--- config.mk ---
export PLATFORM = ihp-sg13g2
export DESIGN_NAME = approx_err_monitor_flat
export DESIGN_NICKNAME = d
export VERILOG_FILES = /design/src/rtl/approx_err_monitor_if.sv /design/src/rtl/approx_err_monitor.sv /design/src/flat_wrapper.sv
export SDC_FILE = /design/constraint.sdc
export NUM_CORES = 1
export LEC_CHECK = 0
export BUFFER_PORTS_ARGS = -buffer_cell sg13g2_buf_2
export CORE_ASPECT_RATIO = 1.4
export CORE_MARGIN = 20
export CORE_UTILIZATION = 45
export CTS_BUF_LIST = sg13g2_buf_4 sg13g2_buf_8 sg13g2_buf_16
export DETAILED_ROUTE_END_ITERATION = 10
export GPL_TIMING_DRIVEN = 1
export PLACE_DENSITY = 0.72
export SETUP_SLACK_MARGIN = 0.3
export SLEW_MARGIN = 0
export SYNTH_ARGS = -nofsm -noshare
export SYNTH_HDL_FRONTEND = slang
export SYNTH_SLANG_ARGS = --single-unit
export TNS_END_PERCENT = 1
--- constraint.sdc ---
create_clock -name clk -period 2.45 [get_ports clk]
set_clock_uncertainty 0.1 [all_clocks]
set_input_delay 0.245 -clock clk [delete_from_list [all_inputs] [get_ports clk]]
set_output_delay 0.245 -clock clk [all_outputs]
set_load 0.05 [all_outputs]
--- src/rtl/approx_err_monitor_if.sv ---
// Command/result bundle of the approximate-adder error monitor.
// The host side drives the run request; the engine returns status and results.
interface approx_err_monitor_if #(
    parameter int N         = 16,
    parameter int SAMPLES_W = 24
);
    logic                   start;
    logic [SAMPLES_W-1:0]   num_samples;
    logic [31:0]            seed;
    logic                   busy;
    logic                   done;
    logic [SAMPLES_W-1:0]   err_count;
    logic [SAMPLES_W+N-1:0] sum_ed;
    logic [N-1:0]           max_ed;

    modport master (
        output start, num_samples, seed,
        input  busy, done, err_count, sum_ed, max_ed
    );

    modport slave (
        input  start, num_samples, seed,
        output busy, done, err_count, sum_ed, max_ed
    );
endinterface

--- src/rtl/approx_err_monitor.sv ---
// Self-sequenced error characterisation of an OLOCA approximate adder:
// LFSR operands, exact reference, 3-stage ED/ER accumulation pipeline.
module approx_err_monitor #(
    parameter int N         = 16,
    parameter int K         = 6,
    parameter int SAMPLES_W = 24,
    parameter int EXACT     = 0
) (
    input  logic                clk,
    input  logic                rst,
    approx_err_monitor_if.slave bus
);
    localparam logic [31:0] POLY = 32'h8020_0003;
    localparam int          KC   = K / 2;

    typedef enum logic [1:0] {
        IDLE,
        RUN,
        DRAIN,
        DONE
    } state_t;

    state_t               state;
    logic [31:0]          lfsr;
    logic [31:0]          lfsr_nxt;
    logic [SAMPLES_W-1:0] cnt;
    logic                 drain;

    logic                 s1_v;
    logic [N-1:0]         s1_x;
    logic [N-1:0]         s1_y;
    logic                 s2_v;
    logic [N-1:0]         s2_ed;
    logic                 s2_mism;

    logic [N-1:0]         s_apx;
    logic [N-1:0]         s_ext;
    logic [N-1:0]         ed_c;

    // OLOCA: lowest K/2 bits forced to 1, rest of the lower part OR'd,
    // upper part added exactly with no carry from the lower part.
    function automatic logic [N-1:0] oloca(
        input logic [N-1:0] a,
        input logic [N-1:0] b
    );
        logic [N-1:0] ha;
        logic [N-1:0] hb;
        logic [N-1:0] r;
        ha = a >> K;
        hb = b >> K;
        r  = (ha + hb) << K;
        for (int i = 0; i < N; i++) begin
            if (i < KC)
                r[i] = 1'b1;
            else if (i < K)
                r[i] = a[i] | b[i];
        end
        return r;
    endfunction

    assign lfsr_nxt = lfsr[0] ? ((lfsr >> 1) ^ POLY) : (lfsr >> 1);

    always_comb begin
        s_ext = s1_x + s1_y;
        if (EXACT != 0)
            s_apx = s1_x + s1_y;
        else
            s_apx = oloca(s1_x, s1_y);
        if (s_apx >= s_ext)
            ed_c = s_apx - s_ext;
        else
            ed_c = s_ext - s_apx;
    end

    always_ff @(posedge clk) begin
        if (rst) begin
            s2_v    <= 1'b0;
            s2_ed   <= '0;
            s2_mism <= 1'b0;
        end else begin
            s2_v    <= s1_v;
            s2_ed   <= ed_c;
            s2_mism <= (ed_c != '0);
        end
    end

    always_ff @(posedge clk) begin
        if (rst) begin
            state         <= IDLE;
            lfsr          <= 32'h1;
            cnt           <= '0;
            drain         <= 1'b0;
            s1_v          <= 1'b0;
            s1_x          <= '0;
            s1_y          <= '0;
            bus.busy      <= 1'b0;
            bus.done      <= 1'b0;
            bus.err_count <= '0;
            bus.sum_ed    <= '0;
            bus.max_ed    <= '0;
        end else begin
            s1_v <= 1'b0;
            if (s2_v) begin
                bus.err_count <= bus.err_count
                               + SAMPLES_W'(s2_mism);
                bus.sum_ed    <= bus.sum_ed
                               + (SAMPLES_W+N)'(s2_ed);
                if (s2_ed > bus.max_ed)
                    bus.max_ed <= s2_ed;
            end
            unique case (state)
                IDLE: begin
                    if (bus.start) begin
                        bus.err_count <= '0;
                        bus.sum_ed    <= '0;
                        bus.max_ed    <= '0;
                        lfsr <= (bus.seed == 32'h0)
                              ? 32'h1 : bus.seed;
                        cnt  <= bus.num_samples;
                        if (bus.num_samples == '0) begin
                            state    <= DONE;
                            bus.done <= 1'b1;
                        end else begin
                            state    <= RUN;
                            bus.busy <= 1'b1;
                        end
                    end
                end
                RUN: begin
                    lfsr <= lfsr_nxt;
                    s1_x <= lfsr_nxt[N-1:0];
                    s1_y <= lfsr_nxt[31:32-N];
                    s1_v <= 1'b1;
                    cnt  <= cnt - 1'b1;
                    if (cnt == SAMPLES_W'(1)) begin
                        state <= DRAIN;
                        drain <= 1'b0;
                    end
                end
                DRAIN: begin
                    if (drain) begin
                        state    <= DONE;
                        bus.busy <= 1'b0;
                        bus.done <= 1'b1;
                    end else begin
                        drain <= 1'b1;
                    end
                end
                DONE: begin
                    bus.done <= 1'b0;
                    state    <= IDLE;
                end
                default: state <= IDLE;
            endcase
        end
    end
endmodule
--- src/flat_wrapper.sv ---
// flat-port wrapper written by rule: the top's interface ports become plain ports
module approx_err_monitor_flat 
#(
    parameter int N         = 16,
    parameter int K         = 6,
    parameter int SAMPLES_W = 24,
    parameter int EXACT     = 0
)
  (clk, rst, bus_start, bus_num_samples, bus_seed, bus_busy, bus_done, bus_err_count, bus_sum_ed, bus_max_ed);
  approx_err_monitor_if #(.N(N), .SAMPLES_W(SAMPLES_W)) bus_i ();
  input  logic clk;
  input  logic rst;
  input wire logic [$bits(bus_i.start)-1:0] bus_start;
  input wire logic [$bits(bus_i.num_samples)-1:0] bus_num_samples;
  input wire logic [$bits(bus_i.seed)-1:0] bus_seed;
  output wire logic [$bits(bus_i.busy)-1:0] bus_busy;
  output wire logic [$bits(bus_i.done)-1:0] bus_done;
  output wire logic [$bits(bus_i.err_count)-1:0] bus_err_count;
  output wire logic [$bits(bus_i.sum_ed)-1:0] bus_sum_ed;
  output wire logic [$bits(bus_i.max_ed)-1:0] bus_max_ed;
  assign bus_i.start = bus_start;
  assign bus_i.num_samples = bus_num_samples;
  assign bus_i.seed = bus_seed;
  assign bus_busy = bus_i.busy;
  assign bus_done = bus_i.done;
  assign bus_err_count = bus_i.err_count;
  assign bus_sum_ed = bus_i.sum_ed;
  assign bus_max_ed = bus_i.max_ed;
  approx_err_monitor #(.N(N), .K(K), .SAMPLES_W(SAMPLES_W), .EXACT(EXACT)) u_core (.clk(clk), .rst(rst), .bus(bus_i));
endmodule
==> Yosys cells after proc, flatten, opt, wreduce, memory -nomap -nowiden <==
Index checks and enable logic that the tools add are counted.
{ "classes": {"addsub": 7, "order_cmp": 2, "n_eq_ne": 9, "n_mux": 33, "bitwise": 4, "n_reduce_logical": 13} }
{ "op_table": {"columns": ["cell", "n"], "rows": [
  ["2-to-1 mux 40 bit", 3],
  ["2-to-1 mux 24 bit", 4],
  ["2-to-1 mux 32 bit", 3],
  ["2-to-1 mux 16 bit", 5],
  ["case mux 32 bit (2 select lines)", 1],
  ["case mux 24 bit (2 select lines)", 1],
  ["adder 40 x 16 -> 40 bit", 1],
  ["zero test 32 bit", 1],
  ["subtractor 16 bit", 2],
  ["adder 24 x 1 -> 24 bit", 1],
  ["equality test 24 x 1 -> 1 bit, second input constant", 1],
  ["zero test 24 bit", 1],
  ["subtractor 24 x 1 -> 24 bit, second input constant", 1],
  ["adder 16 bit", 1],
  [">= comparator 16 bit", 1],
  ["greater-than comparator 16 bit", 1],
  ["nonzero test 16 bit", 1],
  ["adder 10 bit", 1],
  ["2-to-1 mux 1 bit", 8],
  ["2-to-1 mux 2 bit", 4],
  ["case mux 2 bit (4 select lines)", 1],
  ["AND reduction 4 bit", 2],
  ["inequality test 2 x 1 -> 1 bit, second input constant", 3],
  ["nonzero test 2 bit", 3],
  ["other kinds (11)", 17]
]} }
{ "word_totals": {"ff_bits": 192, "inputBits": 59, "output_inout_bits": 82, "wordCells": 83} }

==> Depth between registers and ports, before layout <==
Gate-level depths: netlist of the first run.
{ "logic_depth": {"depth_word": 5, "ltp_mapped": 13, "depth_no_buf": 7} }

==> Worst setup path before layout of the first run <==
No wires, ideal clock.
{ "synth_timing": {"path_kind": "register to register", "from": "register, netlist name u_core.bus.err_count[0]", "to": "register, netlist name u_core.bus.err_count[23]", "setup_ns": 0.122, "arrival_ns": 1.495, "required_time_ns": 2.228, "path_slack_ns": 0.733, "path_stages_with_launch": 10, "n_path_buf": 2, "period_less_slack_ns": 1.717, "cell_sequence": "dfrbpq_1 > and4_1 > buf_8 > nand4_1 > buf_4 > nor4_2 > nand3_1 > or2_1 > nand3_1 > o21ai_1"} }
{ "synth_via": {"elab_chain_len": 4} }
{ "synth_lines": {"columns": ["item", "line", "source"], "rows": [
  ["adder 24 x 1 -> 24 bit (*)", "approx_err_monitor.sv:105", "+ SAMPLES_W'(s2_mism);"],
  ["2-to-1 mux 24 bit (*)", "approx_err_monitor.sv:103", "if (s2_v) begin"],
  ["2-to-1 mux 24 bit", "approx_err_monitor.sv:113", "if (bus.start) begin"],
  ["2-to-1 mux 24 bit (*)", "approx_err_monitor.sv:111", "unique case (state)"]
]} }
Mark *: on every way between the ends. The rest lies on a longest branch, timed or not.
A chain may end at the register's enable or synchronous reset.

==> Worst setup path after layout of the first run <==
{ "layout_timing": {"from": "register u_core.s2_ed[4]", "to": "register, netlist name u_core.bus.sum_ed[20]"} }
{ "layout_via": {"elab_chain_len": 4} }
{ "layout_lines": {"columns": ["item", "line", "source"], "rows": [
  ["start, declared", "approx_err_monitor.sv:33", "logic [N-1:0] s2_ed;"],
  ["start signal, assigned", "approx_err_monitor.sv:78", "s2_ed <= '0;"],
  ["start signal, assigned", "approx_err_monitor.sv:82", "s2_ed <= ed_c;"],
  ["adder 40 x 16 -> 40 bit (*)", "approx_err_monitor.sv:107", "+ (SAMPLES_W+N)'(s2_ed);"],
  ["2-to-1 mux 40 bit (*)", "approx_err_monitor.sv:103", null],
  ["2-to-1 mux 40 bit", "approx_err_monitor.sv:113", null],
  ["2-to-1 mux 40 bit (*)", "approx_err_monitor.sv:111", null]
]} }
Marked as above.

==> results of run 1 <==
[worst reg2reg max path, stage delays in order (launching register included)]
cell	delay, ns
dfrbpq_1	0.21
buf_1	0.17
a22oi_1	0.19
nor2b_1	0.12
nor2_1	0.08
and3_1	0.23
a22oi_1	0.09
buf_2	0.12
buf_1	0.09
buf_1	0.08
buf_1	0.14
or3_1	0.17
a21oi_1	0.08
[placed cells by master (no fill, tap or decap), types with 49 or more instances in the layout]
master    instances
dfrbpq_1        183
buf_2           145
a21oi_1         120
buf_1           102
tiehi           183
nor2_1          123
inv_1            49
o21ai_1         124
nand2_1         144
nand3_1          80
[final timing paths]
path,start,endpoint,slack [ns],cells past startpoint
worst max-delay path,u_core.s2_ed[4]$_SDFF_PP0_,u_core.bus.sum_ed[20]$_SDFF_PP0_,0.48,12
worst min-delay path,bus_num_samples[19],u_core.cnt[19]$_SDFFE_PP0P_,0.02,3
worst max register to register,u_core.s2_ed[4]$_SDFF_PP0_,u_core.bus.sum_ed[20]$_SDFF_PP0_,0.48,12
worst min register to register,u_core.s1_v$_SDFF_PP0_,u_core.s2_v$_SDFF_PP0_,0.19,1
[metal layers]
metal	up-vias	wire (um)
Metal1	5080	-
Metal2	4289	21600
Metal3	205	15700
Metal4	2	876
Metal5	-	7
[cell families (layout without fill, tap and decap cells)]
| family | count (synthesis) | after routing |
|---|---|---|
| simple gates | 578 | 578 |
| mux | 8 | 8 |
| compound gates | 284 | 284 |
| buf+inv | 149 | 349 |
| xor+xnor | 55 | 55 |
| other cells | 1 | 183 |
| flops | 183 | 183 |
[cell usage after synthesis (3+ instances only)]
cell / n
nor2b_1: 12
nor4_1: 33
a21o_1: 10
nor4_2: 3
buf_4: 7
xor2_1: 23
buf_8: 3
nand2b_1: 13
and4_1: 7
dfrbpq_1: 183
nor2_1: 123
buf_2: 20
nand3_1: 80
and2_1: 19
buf_1: 79
a21oi_1: 120
or4_1: 5
a22oi_1: 14
nand4_1: 32
and3_1: 11
a221oi_1: 16
nand3b_1: 4
nor3_1: 28
xnor2_1: 32
or3_1: 39
nand2_1: 144
or2_1: 24
o21ai_1: 124
inv_1: 40
mux2_1: 8
[through the flow]
step                instances  hold slack (ns)  total power, W  setup WS (ns)  utilization
finish                   1640           0.0237         0.00807          0.479        0.558
global route             1640           0.0127         0.00837          0.335        0.558
CTS                      1637          0.00434         0.00810          0.412        0.558
detailed placement       1575            0.191         0.00518          0.437        0.518
global placement         1575            0.187         0.00516          0.511        0.518
floorplan                1440            0.146         0.00495          0.733            -
[power groups by stage]
stage	Clock [W]	Sequential [W]	Combinational, W
after floorplan	0	0.00439	0.000551
after global placement	0	0.00443	0.000730
after detailed placement	0	0.00444	0.000744
after CTS	0.00295	0.00440	0.000750
after global routing	0.00309	0.00442	0.000858
final	0.00291	0.00440	0.000759
[registers in the layout (all words and copies together), names as in the netlist]
signal / count
u_core.s1_y: 16
u_core.s1_v: 1
u_core.s2_ed: 7
u_core.state: 2
u_core.cnt: 24
u_core.lfsr: 32
u_core.bus.sum_ed: 40
u_core.s1_x: 16
u_core.bus.busy: 1
u_core.bus.err_count: 24
u_core.bus.max_ed: 16
u_core.drain: 1
u_core.bus.done: 1
u_core.s2_v: 1
u_core.s2_mism: 1
[timing repair]
item / 4_1_cts / 5_1_grt
setup endpoints to repair: 0 / 8
setup buffers: 0 / 3
endpoints found under the hold margin: 4 / 0
hold buffers: 4 / 0
[cell type report]
cell class,count,area [sq um],share of cell area
timing repair buffer,251,2120,0.0921
clock inverter,9,49.0,0.00213
tie,183,1330,0.0577
inverter,40,218,0.00945
multi-input combinational,925,8850,0.384
sequential,183,8960,0.389
clock buffer,49,1500,0.0653
==> run summary, run 1 <==
Status - finished with violations
Failing checks - max-fanout violations
N_diodes - 0
Port bufs - 140
P_sw - 0.00155 W
# H-tree levels - 5
GPL Wtd Cong - 0.520
Synthesized netlist cell count - 1,258
CTS Buffer Depth - 3
Global-route wire length before repair - 60.9 mm
Power density over the cells - 350 nW/um^2
Max Fclk - 507 MHz
Placed Area - 21,400 sq um
Yosys warns - 1
FF+latch count, synth - 183
Netlist cell types - 32
Mux share of post-synthesis cell area - 0.00765
Cell Rows - 63
GR Util Metal2 - 0.226
LEAKAGE - 1250 nW
Die area - 60,400 sq um
Fill cells - 2,328
Int Pwr - 0.00651 W
Antenna violations before repair - 0
Max_cap viols - 0
CTS tree - done
Worst Path Buf+Inv - 5
Tapcell count - 0
Top post-synthesis cells by area - dfrbpq_1, o21ai_1, a21oi_1
Grt total ovfl - 0
Largest net degree at the start of global routing - 17
Crit path max fanout - 8
Via Count - 9,576
Clock buffer count from CTS - 49
Clock power share - 0.360
Hold Path Class - in -> reg
Post-route cell area - 23,000 sq um
Post-synth top area share - 0.473
Sequential share of the synthesized area - 0.473
Final Cycle Share - 0.804
Syn Area/Cell - 15.1 sq um
Simple-gate area share of the yosys netlist - 0.273
Post-synth top area cell - dfrbpq_1
Worst-path cell chain - buf_1 > a22oi_1 > nor2b_1 > nor2_1 > and3_1 > a22oi_1 > buf_2 > buf_1 > buf_1 > buf_1 > or3_1 > a21oi_1
Setup TNS - 0 ns
Remaining DRCs - 0
Worst vdd ir - 0.00577 V
Cell family with most CP delay - buffers and inverters
GR Layer Usage Metal3 - 0.122
Hold Vio Cnt, Final - 0
DRT Pass-1 Iters - 5
Complex-gate fraction of the synthesized area - 0.144
Clock root buffer - buf_8
Xor and xnor area share after synthesis - 0.0421
Area grow syn2layout - 21.5%
CP dominant cell by count - buf_1
Sequential power share - 0.546
DPL Wire Length - 30.2 mm
Worst setup path class - reg -> reg
Layout Nets - 1,692
Worst-Skew Late Latency - 0.37 ns
Vias/cell - 5.84
Post-CTS Resized - 0
Final Setup Violations - 0
Largest stage delay on the critical path - 0.23 ns
# IOs - 141
Min Clock Period, post-route - 1.97 ns
Vias in the first global route - 9,452
Main flop type after synthesis - dfrbpq_1
Clock Sinks - 183
Max Slew Vio Count - 0
CP endpoint kind - flop
Final ANT Viol Nets - 0
Slew @ Worst Pin - 0.581 ns
DRT Wirelength - 38.2 mm
Metal4 Resource Use GR - 0
Post-Syn Area - 19,000 sq um
Starting Density - 0.460
Max_slew headroom - 0.768
WL per Instance - 23.3 um
Sw Ratio - 0.192
Ratio of cells with drive above 1 in the final layout - 0.121
Startpoint Class - flop
GRT Total Usage - 0.0843
GRT Max-Usage Layer - Metal2
Starting DRT DRC Count - 513
Largest family of logic cells by synthesized area - simple AND/OR/NAND/NOR gates
Std-Cell Core Area - 41,300 sq um
Clock Pin Slew Worst Setup and Hold Paths - 0.03 ns
Logic pwr share - 0.094
Max-fanout violation count - 1
Die width - 214 um
RSZ-0062 raised after global routing - false
Die H - 283 um
Crit path DAT - 2.12 ns
Critical Path Slowest Stage Cell - and3_1
Worst Path Required - 2.60 ns
Power figures use the tool's default switching activity.
==> run 2: changes to the inputs <==
--- a/config.mk
+++ b/config.mk
@@ -12,7 +12,7 @@
 export CTS_BUF_LIST = sg13g2_buf_4 sg13g2_buf_8 sg13g2_buf_16
 export DETAILED_ROUTE_END_ITERATION = 10
 export GPL_TIMING_DRIVEN = 1
-export PLACE_DENSITY = 0.72
+export PLACE_DENSITY = 0.74
 export SETUP_SLACK_MARGIN = 0.3
 export SLEW_MARGIN = 0
 export SYNTH_ARGS = -nofsm -noshare
==> constraint.sdc (replaced) <==
create_clock -name clk -period 1.7 [get_ports clk]
set_clock_uncertainty 0.1 [all_clocks]
set_input_delay 0.17 -clock clk [delete_from_list [all_inputs] [get_ports clk]]
set_output_delay 0.17 -clock clk [all_outputs]
set_load 0.05 [all_outputs]
==> run 2 against run 1 <==
  * The run still ends with max-fanout violations unresolved
  * Die area unchanged
  * Via count rose by 6.7%
  * Routed wire length up 8.6%
  * Register-to-register slack got worse by 0.43 ns
  * Sequential power grew 45%
  * Count of clock-buffer cells in the layout unchanged
  * Sequential cell count unchanged
  * Sequential share of layout area shrank 2.8 points
  * Critical path type unchanged
  * Largest cell class is now multi-input combinational cells
==> run summary, run 2 (synthesis gave the netlist of run 1 again) <==
Status - finished with violations
Failing checks - max-fanout violations
Power Total - 0.0119 W (+47%)
Crit path DAT - 1.79 ns (-0.33 ns)
Final Setup Violations - 0 (unchanged)
CTS Buffer Depth - 3 (unchanged)
Slew @ Worst Pin - 0.268 ns (-0.313 ns)
FF-to-FF End - u_core.cnt[18]$_SDFFE_PP0P_
Worst-Skew Late Latency - 0.38 ns (about the same)
Global-route wire length before repair - 63.8 mm (+4.8%)
Starting DRT DRC Count - 614 (+20%)
DRT Pass-1 Iters - 5 (unchanged)
GRT Total Usage - 0.0889 (+0.00453)
Remaining DRCs - 0 (unchanged)
Grt total ovfl - 0 (unchanged)
Placed cell count - 1,610 (+2.2%)
Reg2reg setup slack - 0.05 ns (-0.43 ns)
CP endpoint kind - flop
Startpoint Class - flop
DPL Wire Length - 30.7 mm (+1.6%)
Sequential power share - 0.536 (-0.010)
Std-Cell Core Area - 41,300 sq um (unchanged)
N_diodes - 0 (unchanged)
# H-tree levels - 5 (unchanged)
Clock power share - 0.355 (-0.005)
Starting Density - 0.460 (unchanged)
Logic pwr share - 0.109 (+0.015)
Die width - 214 um (unchanged)
Cell Rows - 63 (unchanged)
Clock root buffer - buf_8
P_sw - 0.00233 W (+50%)
Die H - 283 um (unchanged)
Layout Nets - 1,784 (+5.4%)
Pre-CTS setup slack - 0.0421 ns (-0.395 ns)
Setup WS post-layout - 0.0521 ns (-0.427 ns)
Hold path start - bus_num_samples[7]
Largest regs - u_core.bus.sum_ed: 40 flops, u_core.lfsr: 32 flops
Die area - 60,400 sq um (unchanged)
Commonest non-fill, non-tap cell in the layout - tiehi
Final ANT Viol Nets - 0 (unchanged)
Via Count - 10,200 (+6.7%)
Hold Path Class - in -> reg
Area grow syn2layout - 31.8%
Sw Ratio - 0.196 (+0.00422)
RSZ-0062 raised after global routing - true
Vias in the first global route - 9,894 (+4.7%)
Vias/cell - 5.89 (+0.83%)
Final Cycle Share - 0.969 (+0.165)
Clock Pin Slew Worst Setup and Hold Paths - 0.03 ns (about the same)
Critical R2R Launch - u_core.cnt[10]$_SDFFE_PP0P_
Max Slew Vio Count - 0 (unchanged)
Tapcell count - 0 (unchanged)
Worst Path Required - 1.84 ns (-0.76 ns)
LEAKAGE - 1180 nW (-5.5%)
Min Clock Period, post-route - 1.65 ns (-0.323 ns)
Crit path max fanout - 6 (-2)
Hold EP - u_core.cnt[7]$_SDFFE_PP0P_
Worst reg2reg path depth - 9 (-3)
Most flop-heavy register - u_core.bus.sum_ed
Largest net degree at the start of global routing - 17 (unchanged)
Clock Sinks - 183 (unchanged)
Max FFs per register - 40 (unchanged)
Max_cap viols - 0 (unchanged)
WL Metal3 - 16.3 mm (+3.5%)
Hold Vio Cnt, Final - 0 (unchanged)
Worst vdd ir - 0.0103 V (+78%)
WL per Instance - 23.9 um (+2.7%)
DRT Wirelength - 41.5 mm (+8.6%)
Ratio of cells with drive above 1 in the final layout - 0.203 (+0.0822)
Antenna violations before repair - 0 (unchanged)
Max_slew headroom - 0.893 (+0.125)
Metal4 routed wirelength - 2.14 mm (+140%)
Non-Filler Instances - 1,735 (+5.8%)
Max-fanout violation count - 1 (unchanged)
Power density over the cells - 475 nW/um^2 (+36%)
GPL Wtd Cong - 0.548 (+5.3%)
Hold path depth - 4 (+1)
Max Fclk - 607 MHz (+20%)
Metal2 wire length - 23.1 mm (+6.9%)
Int Pwr - 0.00954 W (+46%)
Port bufs - 140 (unchanged)
# IOs - 141 (unchanged)
Most frequent cells in the layout - tiehi, buf_2, dfrbpq_1, nand2_1, o21ai_1
CTS tree - done
Clock buffer count from CTS - 49 (unchanged)
Worst setup path class - reg -> reg
==> run 2: per-stage QoR <==
stage | setup TNS [ns] | cell area [sq um] | hold slack, ns | utilization
after detailed placement | 0 | 21800 | 0.158 | 0.528
after global placement | 0 | 21800 | 0.162 | 0.528
final | 0 | 25000 | 0.0228 | 0.606
after floorplan | 0 | 20400 | 0.146 | -
after global routing | -0.0247 | 25000 | 0.00560 | 0.606
after CTS | 0 | 24300 | 0.00301 | 0.588
==> run 2: area by class of cell <==
cell class                 count  area, sq um
fill                        2129        16300
inverter                      40          221
sequential                   183         9020
clock buffer                  49         1500
clock inverter                12         65.3
multi-input combinational    925         9270
tie                          183         1330
timing repair buffer         343         3580
==> run 2: timing repair <==
action | 4_1_cts | 5_1_grt
hold endpoints to repair | 44 | 0
resized for setup | 16 | 131
setup endpoints to repair | 127 | 164
pin swaps | 15 | 138
setup buffers | 20 | 1
hold buffers | 43 | 0
cloned | 0 | 0
==> run 2: per-layer routing <==
metal   track usage  up-vias  part of all wire
Metal1            -     5280                 -
Metal2        0.240     4587              0.56
Metal3        0.124      348              0.39
Metal4      0.00376        0             0.052
Metal5            0        -                 0
==> run 2: critical path, cell delays in order (launching register included) <==
cell	delay (ns)
dfrbpq_1	0.22
nor4_2	0.18
nand4_1	0.17
buf_2	0.14
nand2b_2	0.15
buf_8	0.11
or2_1	0.13
o21ai_1	0.13
a21oi_1	0.09
nor3_1	0.10
==> run 2: power groups by stage <==
stage          sequential (W)  combinational [W]  clock [W]
2_1_floorplan         0.00634           0.000795          0
3_3_place_gp          0.00638            0.00111          0
3_5_place_dp          0.00639            0.00113          0
4_1_cts               0.00634            0.00120    0.00428
5_1_grt               0.00638            0.00143    0.00449
6_report              0.00637            0.00129    0.00422
==> run 2: worst max path at each step <==
stage                                                to                          startpoint  depth (start not counted)  slack [ns]
CTS                    u_core.bus.sum_ed[14]$_SDFF_PP0_     u_core.bus.sum_ed[1]$_SDFF_PP0_                          8        0.14
global placement       u_core.bus.sum_ed[36]$_SDFF_PP0_          u_core.s2_ed[0]$_SDFF_PP0_                          9        0.09
floorplan           u_core.bus.err_count[23]$_SDFF_PP0_  u_core.bus.err_count[1]$_SDFF_PP0_                          9        0.14
global route                u_core.cnt[18]$_SDFFE_PP0P_         u_core.cnt[10]$_SDFFE_PP0P_                          9       -0.02
finish                      u_core.cnt[18]$_SDFFE_PP0P_         u_core.cnt[10]$_SDFFE_PP0P_                          9        0.05
detailed placement     u_core.bus.sum_ed[35]$_SDFF_PP0_          u_core.s2_ed[0]$_SDFF_PP0_                          9        0.04
==> run 3: changes to the inputs <==
--- a/config.mk
+++ b/config.mk
@@ -13,6 +13,7 @@
 export DETAILED_ROUTE_END_ITERATION = 10
 export GPL_TIMING_DRIVEN = 1
 export PLACE_DENSITY = 0.74
+export REMOVE_ABC_BUFFERS = 1
 export SETUP_SLACK_MARGIN = 0.3
 export SLEW_MARGIN = 0
 export SYNTH_ARGS = -nofsm -noshare
==> run 3 against run 2 <==
  * The run still ends with max-fanout violations unresolved
  * Combinational power about the same
  * Worst setup slack better by 0.037 ns
  * Via count down 0.24%
  * Critical path depth up 2
  * Register-to-register slack better by 0.04 ns
  * Clock power about the same
  * Critical endpoint is now u_core.bus.sum_ed[30]$_SDFF_PP0_
  * Largest power group unchanged
  * Highest routed layer is now Metal5
==> run summary, run 3 (synthesis gave the netlist of run 1 again) <==
Antenna violations before repair - 0 (unchanged)
Vias/cell - 5.85 (-0.70%)
DRT Wirelength - 40.9 mm (-1.6%)
LEAKAGE - 1170 nW (-0.75%)
# IOs - 141 (unchanged)
Global-route wire length before repair - 62.3 mm (-2.4%)
Placed Area - 21,900 sq um (+0.68%)
Starting Density - 0.460 (unchanged)
Reg2reg setup slack - 0.09 ns (+0.04 ns)
Startpoint Class - flop
Grt total ovfl - 0 (unchanged)
Via Count - 10,200 (-0.24%)
Finished Core Util - 0.610 (+0.00449)
Worst reg2reg path depth - 11 (+2)
Port bufs - 140 (unchanged)
Worst setup path class - reg -> reg
GRT Total Usage - 0.0863 (-0.00255)
Crit path max fanout - 8 (+2)
# H-tree levels - 5 (unchanged)
Area grow syn2layout - 32.8%
Setup TNS - 0 ns (unchanged)
Die H - 283 um (unchanged)
Min Clock Period, post-route - 1.61 ns (-0.0371 ns)
Starting DRT DRC Count - 501 (-18%)
Most flop-heavy register - u_core.bus.sum_ed
Hold_ws - 0.0148 ns (-0.00800 ns)
Worst-Skew Late Latency - 0.37 ns (about the same)
Largest regs - u_core.bus.sum_ed: 40 flops, u_core.lfsr: 32 flops
Final Setup Violations - 0 (unchanged)
GPL Wtd Cong - 0.538 (-1.8%)
Largest net degree at the start of global routing - 17 (unchanged)
Power density over the cells - 471 nW/um^2 (-0.82%)
Failing checks - max-fanout violations
Worst vdd ir - 0.0263 V (+160%)
Fill cells - 2,105 (-1.1%)
Clock buffer count from CTS - 49 (unchanged)
Remaining DRCs - 0 (unchanged)
N_diodes - 0 (unchanged)
Metal4 routed wirelength - 1.66 mm (-23%)
Hold path depth - 5 (+1)
Final Cycle Share - 0.948 (-0.0218)
Max_slew headroom - 0.894 (+0.00129)
Commonest non-fill, non-tap cell in the layout - tiehi
Tapcell count - 0 (unchanged)
Max Used Layer - Metal5
Crit path DAT - 1.75 ns (-0.04 ns)
Layout Nets - 1,795 (+0.62%)
Vias in the first global route - 9,778 (-1.2%)
RSZ-0062 raised after global routing - true
Std-Cell Core Area - 41,300 sq um (unchanged)
Hold Vio Cnt, Final - 0 (unchanged)
Clock root buffer - buf_8
Max FFs per register - 40 (unchanged)
WL Metal3 - 16.8 mm (+3.4%)
Slew @ Worst Pin - 0.265 ns (-0.00324 ns)
WL per Instance - 23.4 um (-2.1%)
Most frequent cells in the layout - tiehi, buf_2, dfrbpq_1, nand2_1, o21ai_1
Max_cap viols - 0 (unchanged)
CP endpoint kind - flop
Clock Pin Slew Worst Setup and Hold Paths - 0.03 ns (about the same)
Die area - 60,400 sq um (unchanged)
Non-Filler Instances - 1,743 (+0.46%)
CTS tree - done
Hold Path Class - in -> reg
Placed cell count - 1,626 (+0.99%)
Final ANT Viol Nets - 0 (unchanged)
Status - finished with violations
Max Slew Vio Count - 0 (unchanged)
Worst Path Required - 1.84 ns (about the same)
CTS Buffer Depth - 3 (unchanged)
Cell Rows - 63 (unchanged)
Die width - 214 um (unchanged)
DRT Pass-1 Iters - 5 (unchanged)
Clock Sinks - 183 (unchanged)
Metal2 wire length - 22.4 mm (-3.2%)
Post-route cell area - 25,200 sq um (+0.74%)
Max Fclk - 621 MHz (+2.3%)
Max-fanout violation count - 1 (unchanged)
DPL Wire Length - 30.3 mm (-1.2%)
Ratio of cells with drive above 1 in the final layout - 0.203 (-0.000357)
[run 3: per-stage QoR]
| step | power, W | setup WS, ns |
|---|---|---|
| 3_5_place_dp | 0.00755 | 0.0369 |
| 6_report | 0.0119 | 0.0891 |
| 2_1_floorplan | 0.00709 | -1.42 |
| 4_1_cts | 0.0118 | 0.185 |
| 3_3_place_gp | 0.00752 | 0.0903 |
| 5_1_grt | 0.0123 | -0.0126 |
[run 3: path summary, 6_finish.rpt]
path / start / end
max: u_core.bus.sum_ed[0]$_SDFF_PP0_ / u_core.bus.sum_ed[30]$_SDFF_PP0_
min: bus_seed[19] / u_core.lfsr[19]$_SDFFE_PP0P_
min reg2reg: u_core.s1_v$_SDFF_PP0_ / u_core.s2_v$_SDFF_PP0_
max reg2reg: u_core.bus.sum_ed[0]$_SDFF_PP0_ / u_core.bus.sum_ed[30]$_SDFF_PP0_
[run 3: cell type report]
cell class              instances  area, sq um  share of cell area
repair buffers                354         3800               0.151
multi-input cells             925         9260               0.368
clock buffers                  49         1500              0.0597
inverters                      40          223             0.00886
clock inverters                 9         49.0             0.00195
flip-flops and latches        183         9010               0.358
tie cells                     183         1330              0.0528
[run 3: repair_timing]
| item | 4_1_cts | 5_1_grt |
|---|---|---|
| hold buffers | 41 | 1 |
| setup buffers | 15 | 2 |
| setup endpoints to repair | 89 | 140 |
| hold endpoints to repair | 42 | 1 |
| gates resized for setup | 32 | 130 |
| pin swaps | 15 | 158 |
| cloned | 0 | 0 |
[run 3: metal layers]
metal   vias up  GRT usage
Metal1     5298          -
Metal2     4594      0.228
Metal3      294      0.126
Metal4        4    0.00246
Metal5        -          0
[run 3: power breakdown]
part           total, W  switching, W  internal, W
clock           0.00419       0.00138      0.00281
combinational   0.00132      0.000771     0.000548
sequential      0.00636      0.000154      0.00620
total            0.0119       0.00230      0.00956
[run 3: critical path, cell delays in order, from the launching register on]
cell and delay [ns]:
dfrbpq_2 0.20, a21o_1 0.15, buf_1 0.09, nand3_1 0.11
nand4_1 0.09, and3_2 0.16, a22oi_1 0.06, buf_4 0.11
buf_16 0.10, buf_16 0.08, or3_1 0.15, a21oi_1 0.09
